==> src/rtl/sr_channel_arbiter_pkg.sv <==
// rtl/sr_channel_arbiter_pkg.sv - shared types and defaults for the receive_send channel arbiter
//
// Purpose: word sizing, arbiter defaults, FSM state type and a small
// round-robin pointer helper shared by the arbiter and its picker.
// Ports: none (package).

package sr_channel_arbiter_pkg;

  // One vh_arr word is vl_word_size+1 bits wide.
  localparam int vl_word_size = 3;
  typedef logic [vl_word_size:0] vh_arr;

  localparam int SR_NUM_REQ      = 4;
  localparam int SR_MAX_BURST    = 4;
  localparam int SR_WORD_W       = vl_word_size + 1;
  localparam int SR_IDLE_TIMEOUT = 8;

  typedef enum logic {IDLE, GRANTED} sr_state_t;

  typedef logic [SR_NUM_REQ-1:0] sr_req_vec_t;

  // Next round-robin start position after agent idx, modulo n.
  function automatic int sr_wrap_inc(input int idx, input int n);
    return (idx + 1 >= n) ? 0 : idx + 1;
  endfunction

endpackage

==> src/rtl/sr_channel_arbiter_rr_pick.sv <==
// rtl/sr_channel_arbiter_rr_pick.sv - combinational round-robin picker
//
// Purpose: returns the first set request bit found scanning upward from ptr,
// wrapping modulo N. Purely combinational so other arbiters can reuse it.
// Ports:
//   req   in  N   request vector
//   ptr   in  PW  scan start position
//   sel   out N   one-hot selected requester (zero when none)
//   idx   out PW  binary index of the selected requester
//   found out 1   at least one request was set

module sr_channel_arbiter_rr_pick #(
  parameter  int N  = 4,
  localparam int PW = (N > 1) ? $clog2(N) : 1
) (
  input  logic [N-1:0]  req,
  input  logic [PW-1:0] ptr,
  output logic [N-1:0]  sel,
  output logic [PW-1:0] idx,
  output logic          found
);

  // One extra bit so ptr+k can exceed N-1 before the modulo fold.
  localparam int JW = PW + 1;

  logic [JW-1:0] pos;

  always_comb begin
    sel   = '0;
    idx   = '0;
    found = 1'b0;
    pos   = '0;
    for (int k = 0; k < N; k++) begin
      pos = {1'b0, ptr} + JW'(k);
      if (pos >= JW'(N)) begin
        pos = pos - JW'(N);
      end
      if (!found && req[pos[PW-1:0]]) begin
        found             = 1'b1;
        sel[pos[PW-1:0]]  = 1'b1;
        idx               = pos[PW-1:0];
      end
    end
  end

endmodule

==> src/rtl/sr_channel_arbiter.sv <==
// rtl/sr_channel_arbiter.sv - round-robin burst arbiter in front of receive_send
//
// Purpose: shares the single receive_send data input among NUM_REQ sender
// agents. One agent owns the channel at a time for a burst that ends on
// req_last, after MAX_BURST beats, or after IDLE_TIMEOUT idle cycles.
// Ports:
//   clk        in  1                system clock, rising edge
//   rst        in  1                synchronous active-high reset
//   req_valid  in  NUM_REQ          per-agent word valid
//   req_last   in  NUM_REQ          per-agent end-of-burst, qualified by req_valid
//   req_data   in  NUM_REQ*WORD_W   agent i word at [i*WORD_W +: WORD_W]
//   req_ready  out NUM_REQ          per-agent ready, only the owner's bit can be high
//   chan_valid out 1                word valid toward receive_send
//   chan_data  out WORD_W           word toward receive_send
//   chan_ready in  1                channel accepts the word
//   grant      out NUM_REQ          registered one-hot owner
//   busy       out 1                registered, high while GRANTED

module sr_channel_arbiter
  import sr_channel_arbiter_pkg::*;
#(
  parameter int NUM_REQ      = SR_NUM_REQ,
  parameter int WORD_W       = SR_WORD_W,
  parameter int MAX_BURST    = SR_MAX_BURST,
  parameter int IDLE_TIMEOUT = SR_IDLE_TIMEOUT
) (
  input  logic                        clk,
  input  logic                        rst,
  input  logic [NUM_REQ-1:0]          req_valid,
  input  logic [NUM_REQ-1:0]          req_last,
  input  logic [NUM_REQ*WORD_W-1:0]   req_data,
  output logic [NUM_REQ-1:0]          req_ready,
  output logic                        chan_valid,
  output logic [WORD_W-1:0]           chan_data,
  input  logic                        chan_ready,
  output logic [NUM_REQ-1:0]          grant,
  output logic                        busy
);

  localparam int PW = (NUM_REQ > 1) ? $clog2(NUM_REQ) : 1;
  localparam int BW = $clog2(MAX_BURST + 1);

  sr_state_t      state;
  logic [PW-1:0]  rr_ptr;
  logic [PW-1:0]  owner;
  logic [BW-1:0]  beat_cnt;
  logic [7:0]     idle_cnt;

  logic [NUM_REQ-1:0] pick_sel;
  logic [PW-1:0]      pick_idx;
  logic               pick_found;

  logic own_valid;
  logic own_last;
  logic beat;
  logic burst_done;
  logic idle_expired;

  sr_channel_arbiter_rr_pick #(
    .N (NUM_REQ)
  ) u_rr_pick (
    .req   (req_valid),
    .ptr   (rr_ptr),
    .sel   (pick_sel),
    .idx   (pick_idx),
    .found (pick_found)
  );

  // grant is all-zero outside GRANTED, so masking with it gives the IDLE
  // behaviour (no valid, no ready, zero data) without decoding state here.
  assign own_valid  = |(req_valid & grant);
  assign own_last   = |(req_last & grant);
  assign chan_valid = own_valid;
  assign req_ready  = grant & {NUM_REQ{chan_ready}};

  always_comb begin
    chan_data = '0;
    for (int i = 0; i < NUM_REQ; i++) begin
      if (grant[i]) begin
        chan_data = req_data[i*WORD_W +: WORD_W];
      end
    end
  end

  // A stall (valid without ready) is neither a beat nor an idle cycle.
  assign beat         = own_valid & chan_ready;
  assign burst_done   = beat & (own_last | (beat_cnt == BW'(MAX_BURST - 1)));
  assign idle_expired = !own_valid && (idle_cnt == 8'(IDLE_TIMEOUT - 1));

  always_ff @(posedge clk) begin
    if (rst) begin
      state    <= IDLE;
      grant    <= '0;
      busy     <= 1'b0;
      rr_ptr   <= '0;
      owner    <= '0;
      beat_cnt <= '0;
      idle_cnt <= '0;
    end else begin
      case (state)
        IDLE: begin
          if (pick_found) begin
            state    <= GRANTED;
            grant    <= pick_sel;
            busy     <= 1'b1;
            owner    <= pick_idx;
            beat_cnt <= '0;
            idle_cnt <= '0;
          end
        end

        GRANTED: begin
          if (beat) begin
            beat_cnt <= beat_cnt + 1'b1;
          end
          if (own_valid) begin
            idle_cnt <= '0;
          end else if (idle_cnt != 8'hFF) begin
            idle_cnt <= idle_cnt + 8'd1;
          end
          // Release always passes through IDLE, giving the one-cycle bubble
          // between grants even when the same agent asks again.
          if (burst_done || idle_expired) begin
            state  <= IDLE;
            grant  <= '0;
            busy   <= 1'b0;
            rr_ptr <= PW'(sr_wrap_inc(int'(owner), NUM_REQ));
          end
        end

        default: begin
          state <= IDLE;
          grant <= '0;
          busy  <= 1'b0;
        end
      endcase
    end
  end

endmodule

==> config.mk <==
export PLATFORM = ihp-sg13g2
export DESIGN_NAME = sr_channel_arbiter
export DESIGN_NICKNAME = d
export VERILOG_FILES = /design/src/rtl/sr_channel_arbiter_pkg.sv /design/src/rtl/sr_channel_arbiter_rr_pick.sv /design/src/rtl/sr_channel_arbiter.sv
export SDC_FILE = /design/constraint.sdc
export NUM_CORES = 1
export LEC_CHECK = 0
export BUFFER_PORTS_ARGS = -buffer_cell sg13g2_buf_4
export CORE_UTILIZATION = 45
export CTS_CLUSTER_SIZE = 5
export DETAILED_ROUTE_END_ITERATION = 8
export GPL_TIMING_DRIVEN = 0
export PLACE_DENSITY = 0.69
export SYNTH_ARGS = -nofsm -noshare
export SYNTH_HDL_FRONTEND = slang
export SYNTH_HIERARCHICAL = 1
export SYNTH_SLANG_ARGS = --single-unit
==> constraint.sdc <==
create_clock -name clk -period 1.4 [get_ports clk]
set_input_delay 0.21 -clock clk [delete_from_list [all_inputs] [get_ports clk]]
set_output_delay 0.21 -clock clk [all_outputs]
set_load 0.01 [all_outputs]
# Word-level counts from Yosys, hierarchy flattened
# Index checks and enable logic that the tools add are counted.
classes:
  bitwise: 10
  eq_ne: 7
  addsub: 10
  n_lt_le_gt_ge: 13
  n_reduce_logical: 20
  mux: 53
ops:
  columns: ["op", "n"]
  rows:
  - ["two-way mux 4 bit", 10]
  - ["two-way mux 8 bit", 3]
  - ["two-way mux 2 bit", 9]
  - ["two-way mux 1 bit", 16]
  - ["case mux 8 bit (2 select lines)", 1]
  - ["AND 4 bit", 3]
  - ["greater-or-equal comparator 3 bit (second input constant)", 4]
  - ["< comparator 2 x 3 -> 1 bit (second input constant)", 4]
  - ["OR 4 bit", 3]
  - ["AND reduction 2 bit", 5]
  - ["adder 8 x 1 -> 8 bit (second input constant)", 1]
  - ["binary-select mux 1 bit (select 2 bit)", 4]
  - ["demux 1 bit (select 2 bit)", 4]
  - ["equality test 8 x 3 -> 1 bit (second input constant)", 1]
  - ["greater-or-equal comparator 2 x 1 -> 1 bit (second input constant)", 4]
  - ["logical AND 1 bit", 8]
  - ["inequality test 8 bit (second input constant)", 1]
  - ["case mux 4 bit (2 select lines)", 1]
  - ["OR reduction 4 bit", 2]
  - ["subtractor 2 x 1 -> 2 bit (second input constant)", 4]
  - ["adder 2 x 1 -> 3 bit (second input constant)", 2]
  - ["adder 2 x 2 -> 3 bit (second input constant)", 2]
  - ["two-way mux 3 bit", 2]
  - ["case mux 3 bit (2 select lines)", 1]
  - ["other kinds (12)", 18]
totals:
  ff_bits: 21
  out_inout_bits: 14
  in_bits: 27

# Depth between registers and ports, before layout
# Gate-level depths: netlist (run 1).
logic_depth:
  depth_word: 16
  mapped_depth: 7
  mapped_depth_nobuf: 5

# Modules after synthesis
# Netlist (run 1), hierarchy kept.
modules_own_cells:
  columns: ["mod", "cells_each", "instances", "seq_area_each_um2", "area_per_inst_um2"]
  rows:
  - ["sr_channel_arbiter", 153, 1, 1028.8, 2427.3]
  - ["sr_channel_arbiter_rr_pick", 32, 1, 0.0, 312.1]

# Worst setup path before layout (run 1)
# OpenSTA, ideal clock, no wires.
synth_timing:
  path_kind: "reg2reg"
  startpoint: "reg grant[3]"
  endpoint: "reg rr_ptr[0]"
  required_ns: 1.278
  path_stages_with_launch: 8
  n_path_buf: 3
  arrival_time_ns: 0.983
  path_slack_ns: 0.295
  cell_sequence: "dfrbpq_1 > buf_16 > a22oi_1 > and3_1 > buf_8 > a22oi_1 > buf_4 > mux2_1"
synth_via:
  elab_chain_cells: 6
synth_rtl:
  columns: ["item", "line", "rtl"]
  rows:
  - ["start: declaration", "sr_channel_arbiter.sv:36", "output logic [NUM_REQ-1:0] grant,"]
  - ["start signal: assignment", "sr_channel_arbiter.sv:104", "grant <= pick_sel;"]
  - ["AND 4 bit, on equally long branches", "sr_channel_arbiter.sv:71, sr_channel_arbiter.sv:72", null]
  - ["OR reduction 4 bit, on equally long branches", "sr_channel_arbiter.sv:71, sr_channel_arbiter.sv:72", null]
  - ["AND 1 bit (tied with other cells)", "sr_channel_arbiter.sv:86", "assign beat = own_valid & chan_ready;"]
  - ["AND 1 bit or logical AND 1 bit (tied branches)", "sr_channel_arbiter.sv:87, sr_channel_arbiter.sv:88", null]
  - ["logical OR 1 bit *", "sr_channel_arbiter.sv:123", "if (burst_done || idle_expired) begin"]
  - ["AND reduction 2 bit (no line) *", null, null]
  - ["end signal: assignment", "sr_channel_arbiter.sv:127", "rr_ptr <= PW'(sr_wrap_inc(int'(owner), NUM_REQ));"]
  - ["end: declaration", "sr_channel_arbiter.sv:44", "logic [PW-1:0] rr_ptr;"]
# Mark *: on every way between the ends. The rest lies on a longest branch, timed or not.
# A chain may end at the register's enable or synchronous reset.

# Worst setup path in the final report (run 1)
layout_timing:
  startpoint: "in req_valid[2]"
  endpoint: "reg idle_cnt[2]"
layout_via:
  elab_chain_cells: 14
layout_rtl:
  columns: ["item", "line", "rtl"]
  rows:
  - ["start: declaration", "sr_channel_arbiter.sv:29", "input logic [NUM_REQ-1:0] req_valid,"]
  - ["binary-select mux 1 bit (select 2 bit)", "sr_channel_arbiter_rr_pick.sv:38", "if (!found && req[pos[PW-1:0]]) begin"]
  - ["two-way mux 1 bit (implied by the code)", "sr_channel_arbiter_rr_pick.sv:38", null]
  - ["two-way mux 1 bit", "sr_channel_arbiter_rr_pick.sv:38", null]
  - ["logical NOT 1 bit", "sr_channel_arbiter_rr_pick.sv:38", null]
  - ["logical AND 1 bit", "sr_channel_arbiter_rr_pick.sv:38", null]
  - ["two-way mux 1 bit", "sr_channel_arbiter_rr_pick.sv:38", null]
  - ["logical NOT 1 bit", "sr_channel_arbiter_rr_pick.sv:38", null]
  - ["logical AND 1 bit", "sr_channel_arbiter_rr_pick.sv:38", null]
  - ["two-way mux 1 bit", "sr_channel_arbiter_rr_pick.sv:38", null]
  - ["logical NOT 1 bit", "sr_channel_arbiter_rr_pick.sv:38", null]
  - ["logical AND 1 bit", "sr_channel_arbiter_rr_pick.sv:38", null]
  - ["two-way mux 1 bit *", "sr_channel_arbiter_rr_pick.sv:38", null]
  - ["net pick_found", "sr_channel_arbiter.sv:51", "logic pick_found;"]
  - ["inequality test 2 bit (no line) *", null, null]
  - ["AND reduction 2 bit (no line) *", null, null]
  - ["end signal: assignment", "sr_channel_arbiter.sv:119", "idle_cnt <= idle_cnt + 8'd1;"]
  - ["end: declaration", "sr_channel_arbiter.sv:47", "logic [7:0] idle_cnt;"]
# Mark *: on every way through the listed nets, which the timed path passes. The rest lies on a longest branch. The select of a mux whose other input is x is not followed.

==> reports/metrics.csv, run 1 <==
metric,value,unit
ant_nets,0,
cpLargestDelayFamily,simple AND/OR/NAND/NOR gates,
ctsHoldBuffers,0,
dp.cells,252,
crit_chain,buf_4 -> buf_1 -> or4_1 -> nor2_1 -> nand2_1 -> a221oi_1,
cp-start-kind,input pin,
run_status,finished clean,
worstHoldPathCells,3,
crit_fanout,8,
dr_total_vias,1548,
clk_pin_slew,0.05,ns
p_seq_share,64.0,%
yosysWarningCount,4,
io_buffers,40,
maxClockFrequency,763,MHz
clock_path_buffers,2,
ff_latch_area,1030,µm²
wl_per_cell,22.9,µm
root_buffer,buf_4,
die_h,113,µm
tightest_slew,0.341,ns
min_period_over_period,93.6,%
cp.depth,6,
die_w,113,µm
clk_latency,0.19,ns
hold_viol,0,
maxSlewViolCount,0,
power.total,1.31,mW
first_iter_violations,85,
rr_worst_depth,8,
syn_to_final_growth,32.6,%
cap_violations,0,
min_period,1.31,ns
drt-vias-per-instance,5.91,
instances_no_fill,262,
routed_wirelength,6000,µm
dp_hpwl,4930,µm
p_leak,163,nW
start_util,46.6,%
nets,288,
cts_tree,built,
setup_viol,0,
multiInputGateArea,1500,µm²
maxSlewHeadroom,86.4,%
ys_seq_area_share,37.6,%
numCtsBuffers,5,
postSynthCellCount,185,
h-tree-depth,2,
clkPwrFrac,21.5,%
fin_setup_tns,0,ns
grt_pass1_wl,9710,µm
drive_above_1_share,22.1,%
sw_frac_of_total,18.3,%
cp_num_buf_inv,2,
drv_fanout,0,
powerDensity,361,nW/µm²
nWellTaps,0,
p_switching,0.240,mW
nFillCells,318,
crit_required,1.43,ns
ys_types,29,
gp_congestion,0.460,
antenna_found_initial,0,
critPathCaptureType,flop,
final_common_cell,buf_4,
fin_util,61.8,%
internal-power,1.07,mW
die_area,12800,µm²
max_stage_delay,0.27,ns
min_path_type,input pin to flop,
io_pins,41,
rrSetupSlack,0.14,ns
path_class,input pin to flop,
diodes,0,
final_cell_mix,"buf_4 (47), tiehi (21), dfrbpq_1 (20)",
peakVddDrop,0.00591,V
grt_use_total,6.85,%
power_frac_comb,14.5,%
numClockSinks,21,
ys_ff_latch,21,
syn-cell-area,2740,µm²
num_rows,20,
grt_max_degree,9,
drc,0,
dr.pass1.iters,4,
grt_overflow_total,0,
hold_slack,0.268,ns
syn_avg_cell_area,14.8,µm²
clock_skew,0.00707,ns
grt_pass1_vias,1514,
crit_slowest_cell,or4_1,
synth_ff_type,dfrbpq_1,
core-area,5880,µm²
cp_data_arrival_time,1.34,ns
[worst reg2reg max path: stages (launching register included)]
cell,delay [ns]
dfrbpq_2,0.20
buf_8,0.07
buf_4,0.10
a22oi_1,0.14
and3_1,0.15
buf_8,0.09
a22oi_1,0.08
buf_4,0.15
mux2_1,0.17
[timing repair]
item / 4_1_cts / 5_1_grt
setup buffers: 0 / 2
pin swaps: 0 / 4
endpoints found under the setup margin: 4 / 16
resized for setup: 1 / 3
[through the flow]
step / instance area [µm²] / setup WS, ns
global placement: 3470 / 0.0764
finish: 3630 / 0.0896
detailed placement: 3520 / -0.0713
CTS: 3610 / 0.00329
floorplan: 2880 / 0.295
global route: 3630 / -0.0184
[path summary, 6_finish.rpt]
| check | from | end |
|---|---|---|
| max reg2reg | grant[1] | rr_ptr[1] |
| min | rst | rr_ptr[0] |
| min reg2reg | idle_cnt[7] | idle_cnt[7] |
| max | req_valid[2] | idle_cnt[2] |
[cell type report]
class	instances	share of cell area [%]
clock buffer	5	2.00
buffer	9	4.40
tie	21	4.20
timing repair buffer	49	18.0
inverter	9	1.35
clock inverter	3	0.450
sequential	21	28.4
multi-input combinational	145	41.3
[metal layers]
| metal | vias up | global-route usage (%) | wire, µm |
|---|---|---|---|
| Metal4 | 0 | 0 | 222 |
| Metal3 | 56 | 10.6 | 2750 |
| Metal1 | 817 | - | - |
| Metal2 | 675 | 17.7 | 3020 |
| Metal5 | - | 0 | 0 |
[power groups by stage]
stage          Combinational (mW)  Sequential (mW)  Clock (mW)
6_report                    0.190            0.839       0.282
3_3_place_gp                0.177            0.848           0
4_1_cts                     0.187            0.838       0.293
3_5_place_dp                0.186            0.849           0
5_1_grt                     0.208            0.839       0.322
2_1_floorplan              0.0889            0.847           0
[kinds of logic (layout without fill, tap and decap cells)]
family          after synthesis  after routing  synth area share [%]
compound gates               53             53                  20.7
mux                           7              7                  4.90
flops                        21             21                  37.6
xor+xnor                      1              1                 0.530
simple gates                 84             84                  28.5
buf+inv                      18             75                  7.62
other cells                   1             21                 0.265
[cell usage after synthesis, types with 3 or more instances]
| cell | count | area (µm²) |
|---|---|---|
| dfrbpq_1 | 21 | 1030 |
| nand3b_1 | 3 | 38.1 |
| nand2b_1 | 5 | 45.4 |
| buf_1 | 4 | 29.0 |
| nor2b_1 | 9 | 81.6 |
| mux2_1 | 3 | 54.4 |
| nand2_1 | 18 | 131 |
| a221oi_1 | 7 | 102 |
| mux2_2 | 4 | 79.8 |
| a21o_1 | 7 | 88.9 |
| inv_1 | 9 | 49.0 |
| nand4_1 | 5 | 54.4 |
| nor3_1 | 7 | 63.5 |
| a22oi_1 | 9 | 97.6 |
| buf_8 | 3 | 70.8 |
| nor2_1 | 14 | 102 |
| o21ai_1 | 13 | 118 |
| and2_1 | 5 | 45.4 |
| and3_1 | 11 | 140 |
| a21oi_1 | 16 | 145 |
[sequential cells by signal, summed over array words and instances (netlist names)]
signal	flops
beat_cnt	3
busy	1
grant	4
idle_cnt	8
owner	2
rr_ptr	2
state	1
(Power assumes the default switching activity.)
==> run 2, diff against run 1 <==
--- a/config.mk
+++ b/config.mk
@@ -6,6 +6,7 @@
 export NUM_CORES = 1
 export LEC_CHECK = 0
 export BUFFER_PORTS_ARGS = -buffer_cell sg13g2_buf_4
+export CORE_MARGIN = 20
 export CORE_UTILIZATION = 45
 export CTS_CLUSTER_SIZE = 5
 export DETAILED_ROUTE_END_ITERATION = 8
==> run 2 against run 1 <==
Compared with the run above: clock power hardly changed; worst hold slack better by 0.0020 ns; register-to-register slack hardly changed; setup slack worse by 0.016 ns; critical endpoint is now chan_data[1]; largest power group unchanged.
==> reports/metrics.csv, run 2 (synthesis results as in run 1) <==
metric,value,unit
maxSlewViolCount,0,
final_cell_mix,"buf_4 (47), tiehi (21), dfrbpq_1 (20)",
nWellTaps,0,
h-tree-depth,2,
fin_setup_tns,0,ns
powerDensity,363,nW/µm²
crit_top_cell,buf_4,
rrSetupSlack,0.15,ns
dr.pass1.iters,4,
crit_slowest_cell,dfrbpq_2,
min_period,1.33,ns
die_area,13900,µm²
drt-vias-per-instance,6.02,
antenna_found_initial,0,
crit_chain,buf_8 -> buf_4 -> nor2b_2 -> a22oi_1 -> o21ai_1 -> mux2_2 -> buf_4,
die_w,118,µm
hold_viol,0,
clock_path_buffers,2,
clk_latency,0.19,ns
power.total,1.31,mW
peakVddDrop,0.00390,V
die_h,118,µm
root_buffer,buf_4,
reg_top3,"idle_cnt (8), grant (4), beat_cnt (3)",
core-area,5580,µm²
numCtsBuffers,5,
nets,286,
min_path_type,input pin to flop,
largest_register_ff_count,8,
diodes,0,
grt_overflow_total,0,
fin_util,64.8,%
min_to,rr_ptr[0],
cts_tree,built,
cp-start-kind,flop,
grt_pass1_wl,10400,µm
ant_nets,0,
maxClockFrequency,754,MHz
wl_per_cell,24.6,µm
start_util,49.1,%
rr_startpoint,grant[1],
maxSlewHeadroom,85.8,%
p_leak,144,nW
cp_data_arrival_time,1.12,ns
drv_fanout,0,
cap_violations,0,
first_iter_violations,99,
grt_use_total,6.55,%
crit_fanout,8,
tightest_slew,0.356,ns
numClockSinks,21,
rr_worst_depth,7,
rsz0062_at_grt,false,
drive_above_1_share,22.7,%
setup_viol,0,
path_class,flop to output port,
finalInstanceArea,3620,µm²
grt_pass1_vias,1625,
clock_skew,0.00670,ns
num_rows,19,
dp_hpwl,5260,µm
syn_to_final_growth,32.1,%
run_status,finished clean,
io_buffers,40,
worstHoldPathCells,3,
io_pins,41,
ctsHoldBuffers,0,
crit_required,1.19,ns
drc,0,
r2r-end,rr_ptr[1],
top_register,idle_cnt,
clk_pin_slew,0.05,ns
final_common_cell,buf_4,
min_from,rst,
grt_max_degree,9,
max_stage_delay,0.20,ns
routed_wirelength,6390,µm
min_period_over_period,94.8,%
gp_congestion,0.592,
critPathCaptureType,output port,
dr_total_vias,1565,
dpl-instance-area,3520,µm²
[run 2: changes by cell type in the layout (fill, tap and decap cells not counted)]
cell | before | now
buf_1 | 12 | 9
buf_2 | 0 | 1
[run 2: power by group]
group	switching [mW]	internal, mW
Combinational	0.0873	0.103
Sequential	0.0114	0.828
Clock	0.145	0.138
[run 2: what timing repair did]
action / in CTS / in global routing
resized for setup: 2 / 3
pin swaps: 0 / 1
setup endpoints to repair: 4 / 3
cloned: 0 / 0
setup buffers: 0 / 0
[run 2: critical path, delay by kind of cell, from the launching register on]
family | cells | cell delay [ns]
AOI/OAI and AO/OA | 2 | 0.23
DFF | 1 | 0.20
muxes | 1 | 0.15
and+or+nand+nor | 1 | 0.09
buffers and inverters | 3 | 0.25
[run 2: per-layer routing]
| layer | up-vias | GRT usage [%] | routed length [µm] |
|---|---|---|---|
| Metal1 | 812 | - | - |
| Metal2 | 725 | 16.5 | 3320 |
| Metal5 | - | 0 | 0 |
| Metal3 | 28 | 10.5 | 2960 |
| Metal4 | 0 | 0 | 117 |
[run 2: through the flow]
step	setup slack (ns)	hold slack (ns)	instances
2_1_floorplan	0.295	0.281	205
3_3_place_gp	0.132	0.305	245
3_5_place_dp	-0.0186	0.310	252
4_1_cts	0.0457	0.264	260
5_1_grt	0.0120	0.271	260
6_report	0.0732	0.270	260
[run 2: worst max path at each step]
stage                       from            to  slack (ns)  cells after the start
CTS                     grant[1]  chan_data[1]        0.05                      7
finish                  grant[1]  chan_data[1]        0.07                      7
floorplan               grant[3]     rr_ptr[0]        0.29                      7
global route            grant[1]  chan_data[1]        0.01                      7
detailed placement  req_valid[2]   beat_cnt[1]       -0.02                      9
global placement    req_valid[2]   idle_cnt[2]        0.13                      5
[run 2: cell type report]
cell class | instances | area, µm²
Sequential cell | 21 | 1030
Clock inverter | 3 | 16.3
Tie cell | 21 | 152
Inverter | 9 | 49.0
Fill cell | 302 | 1970
Timing Repair Buffer | 47 | 640
Clock buffer | 5 | 72.6
Multi-Input combinational cell | 145 | 1500
Buffer | 9 | 160
==> run 3, diff against run 2 <==
--- a/config.mk
+++ b/config.mk
@@ -6,6 +6,7 @@
 export NUM_CORES = 1
 export LEC_CHECK = 0
 export BUFFER_PORTS_ARGS = -buffer_cell sg13g2_buf_4
+export CORE_ASPECT_RATIO = 1.5
 export CORE_MARGIN = 20
 export CORE_UTILIZATION = 45
 export CTS_CLUSTER_SIZE = 5
==> run 3 against run 2 <==
Compared with the run above: fmax increased by 3.6%; clock power hardly changed; clock-buffer cell count stayed put; die area rose by 0.93%; clock skew decreased by 0.0033 ns; routed wire length is 2.6% lower; via count decreased by 0.45%; first-iteration DRC count is 25% higher; critical path type unchanged; highest routed layer unchanged.
==> reports/metrics.csv, run 3 (synthesis results as in run 1) <==
metric,value,unit
run_status,finished clean,
grt_pass1_vias,1472,
powerDensity,362,nW/µm²
grt_pass1_wl,9840,µm
first_iter_violations,124,
crit_fanout,8,
drv_fanout,0,
min_path_type,input pin to flop,
sw_frac_of_total,18.3,%
postCtsSetupBuffers,0,
core-area,5750,µm²
drc,0,
wl_per_cell,23.9,µm
die_area,14100,µm²
clock_skew,0.00340,ns
ff_latch_area,1030,µm²
dr_total_vias,1558,
antenna_found_initial,0,
io_pins,41,
drt-vias-per-instance,5.99,
die_w,104,µm
multiInputGateArea,1500,µm²
dpl-instance-area,3520,µm²
ctsHoldBuffers,0,
wl_metal2,3300,µm
maxClockFrequency,781,MHz
syn_to_final_growth,32.0,%
routed_wirelength,6230,µm
grt_max_degree,9,
p_leak,151,nW
dr.pass1.iters,4,
numClockSinks,21,
clkPwrFrac,21.5,%
p_switching,0.240,mW
final_common_cell,buf_4,
top_layer,Metal4,
start_util,47.7,%
cap_violations,0,
grt_use_total,6.46,%
internal-power,1.07,mW
drive_above_1_share,21.9,%
final_cell_mix,"buf_4 (47), dfrbpq_1 (21), tiehi (21)",
tightest_slew,0.340,ns
hold_viol,0,
num_rows,24,
nWellTaps,0,
clock_path_buffers,2,
path_class,flop to output port,
io_buffers,40,
dp_hpwl,5180,µm
cp-start-kind,flop,
power_frac_comb,14.4,%
largest_register_ff_count,8,
diodes,0,
critPathCaptureType,output port,
root_buffer,buf_4,
metal3WireLength,2580,µm
hold_slack,0.272,ns
gp_congestion,0.576,
crit_required,1.19,ns
top_register,idle_cnt,
peakVddDrop,0.00249,V
grt_overflow_total,0,
maxSlewHeadroom,86.5,%
min_period_over_period,91.5,%
finalInstanceArea,3620,µm²
min_period,1.28,ns
h-tree-depth,2,
setup_viol,0,
nets,286,
clk_latency,0.19,ns
cp_data_arrival_time,1.07,ns
numCtsBuffers,5,
ant_nets,0,
wl_metal4,349,µm
nFillCells,326,
reg_top3,"idle_cnt (8), grant (4), beat_cnt (3)",
cts_tree,built,
fin_setup_tns,0,ns
clk_pin_slew,0.05,ns
die_h,136,µm
maxSlewViolCount,0,
rsz0062_at_grt,false,
p_seq_share,64.0,%
[run 3: changes by cell type in the layout (fill, tap and decap cells not counted)]
cell / previous run / this run
dfrbpq_1: 20 / 21
buf_1: 9 / 10
dfrbpq_2: 1 / 0
buf_2: 1 / 0
[run 3: worst paths after layout]
path / startpoint / end / slack [ns] / depth (start not counted)
worst max register to register: grant[1] / idle_cnt[3] / 0.13 / 7
worst max-delay path: grant[1] / chan_data[2] / 0.12 / 7
worst min-delay path: rst / rr_ptr[1] / 0.27 / 3
worst min register to register: owner[1] / owner[1] / 0.32 / 2
[run 3: cell type report]
type                            instances  area share [%]
Timing Repair Buffer                   47            17.7
Tie cell                               21            4.21
Inverter                                9            1.35
Sequential cell                        21            28.4
Clock inverter                          3           0.452
Buffer                                  9            4.42
Multi-Input combinational cell        145            41.4
Clock buffer                            5            2.01
[run 3: worst max-delay path, stage by stage (launching register included)]
cell	delay [ns]
dfrbpq_1	0.20
buf_8	0.08
buf_4	0.09
nor2b_2	0.09
a22oi_1	0.09
o21ai_1	0.10
mux2_2	0.13
buf_4	0.09
[run 3: through the flow]
step                      instances  worst slack (ns)  power, mW  utilization (%)
after floorplan                 205             0.295      0.936                -
after global placement          245             0.114       1.03             60.3
after detailed placement        252            0.0317       1.04             61.2
after CTS                       260           0.00652       1.32             62.8
after global routing            260            0.0262       1.36             62.9
final                           260             0.120       1.31             62.9
[run 3: power groups by stage]
stage | clock, mW | sequential, mW | combinational [mW]
4_1_cts | 0.291 | 0.838 | 0.188
3_5_place_dp | 0 | 0.849 | 0.187
5_1_grt | 0.316 | 0.839 | 0.207
2_1_floorplan | 0 | 0.847 | 0.0889
3_3_place_gp | 0 | 0.848 | 0.179
6_report | 0.282 | 0.838 | 0.189
[run 3: repair_timing]
| item | in CTS | in global routing |
|---|---|---|
| resized for setup | 1 | 2 |
| setup endpoints to repair | 4 | 16 |
| pin swaps | 0 | 2 |
[run 3: per-layer routing]
metal   vias up  global-route usage (%)
Metal1      811                       -
Metal2      693                    18.6
Metal5        -                       0
Metal3       54                    8.67
Metal4        0                   0.108
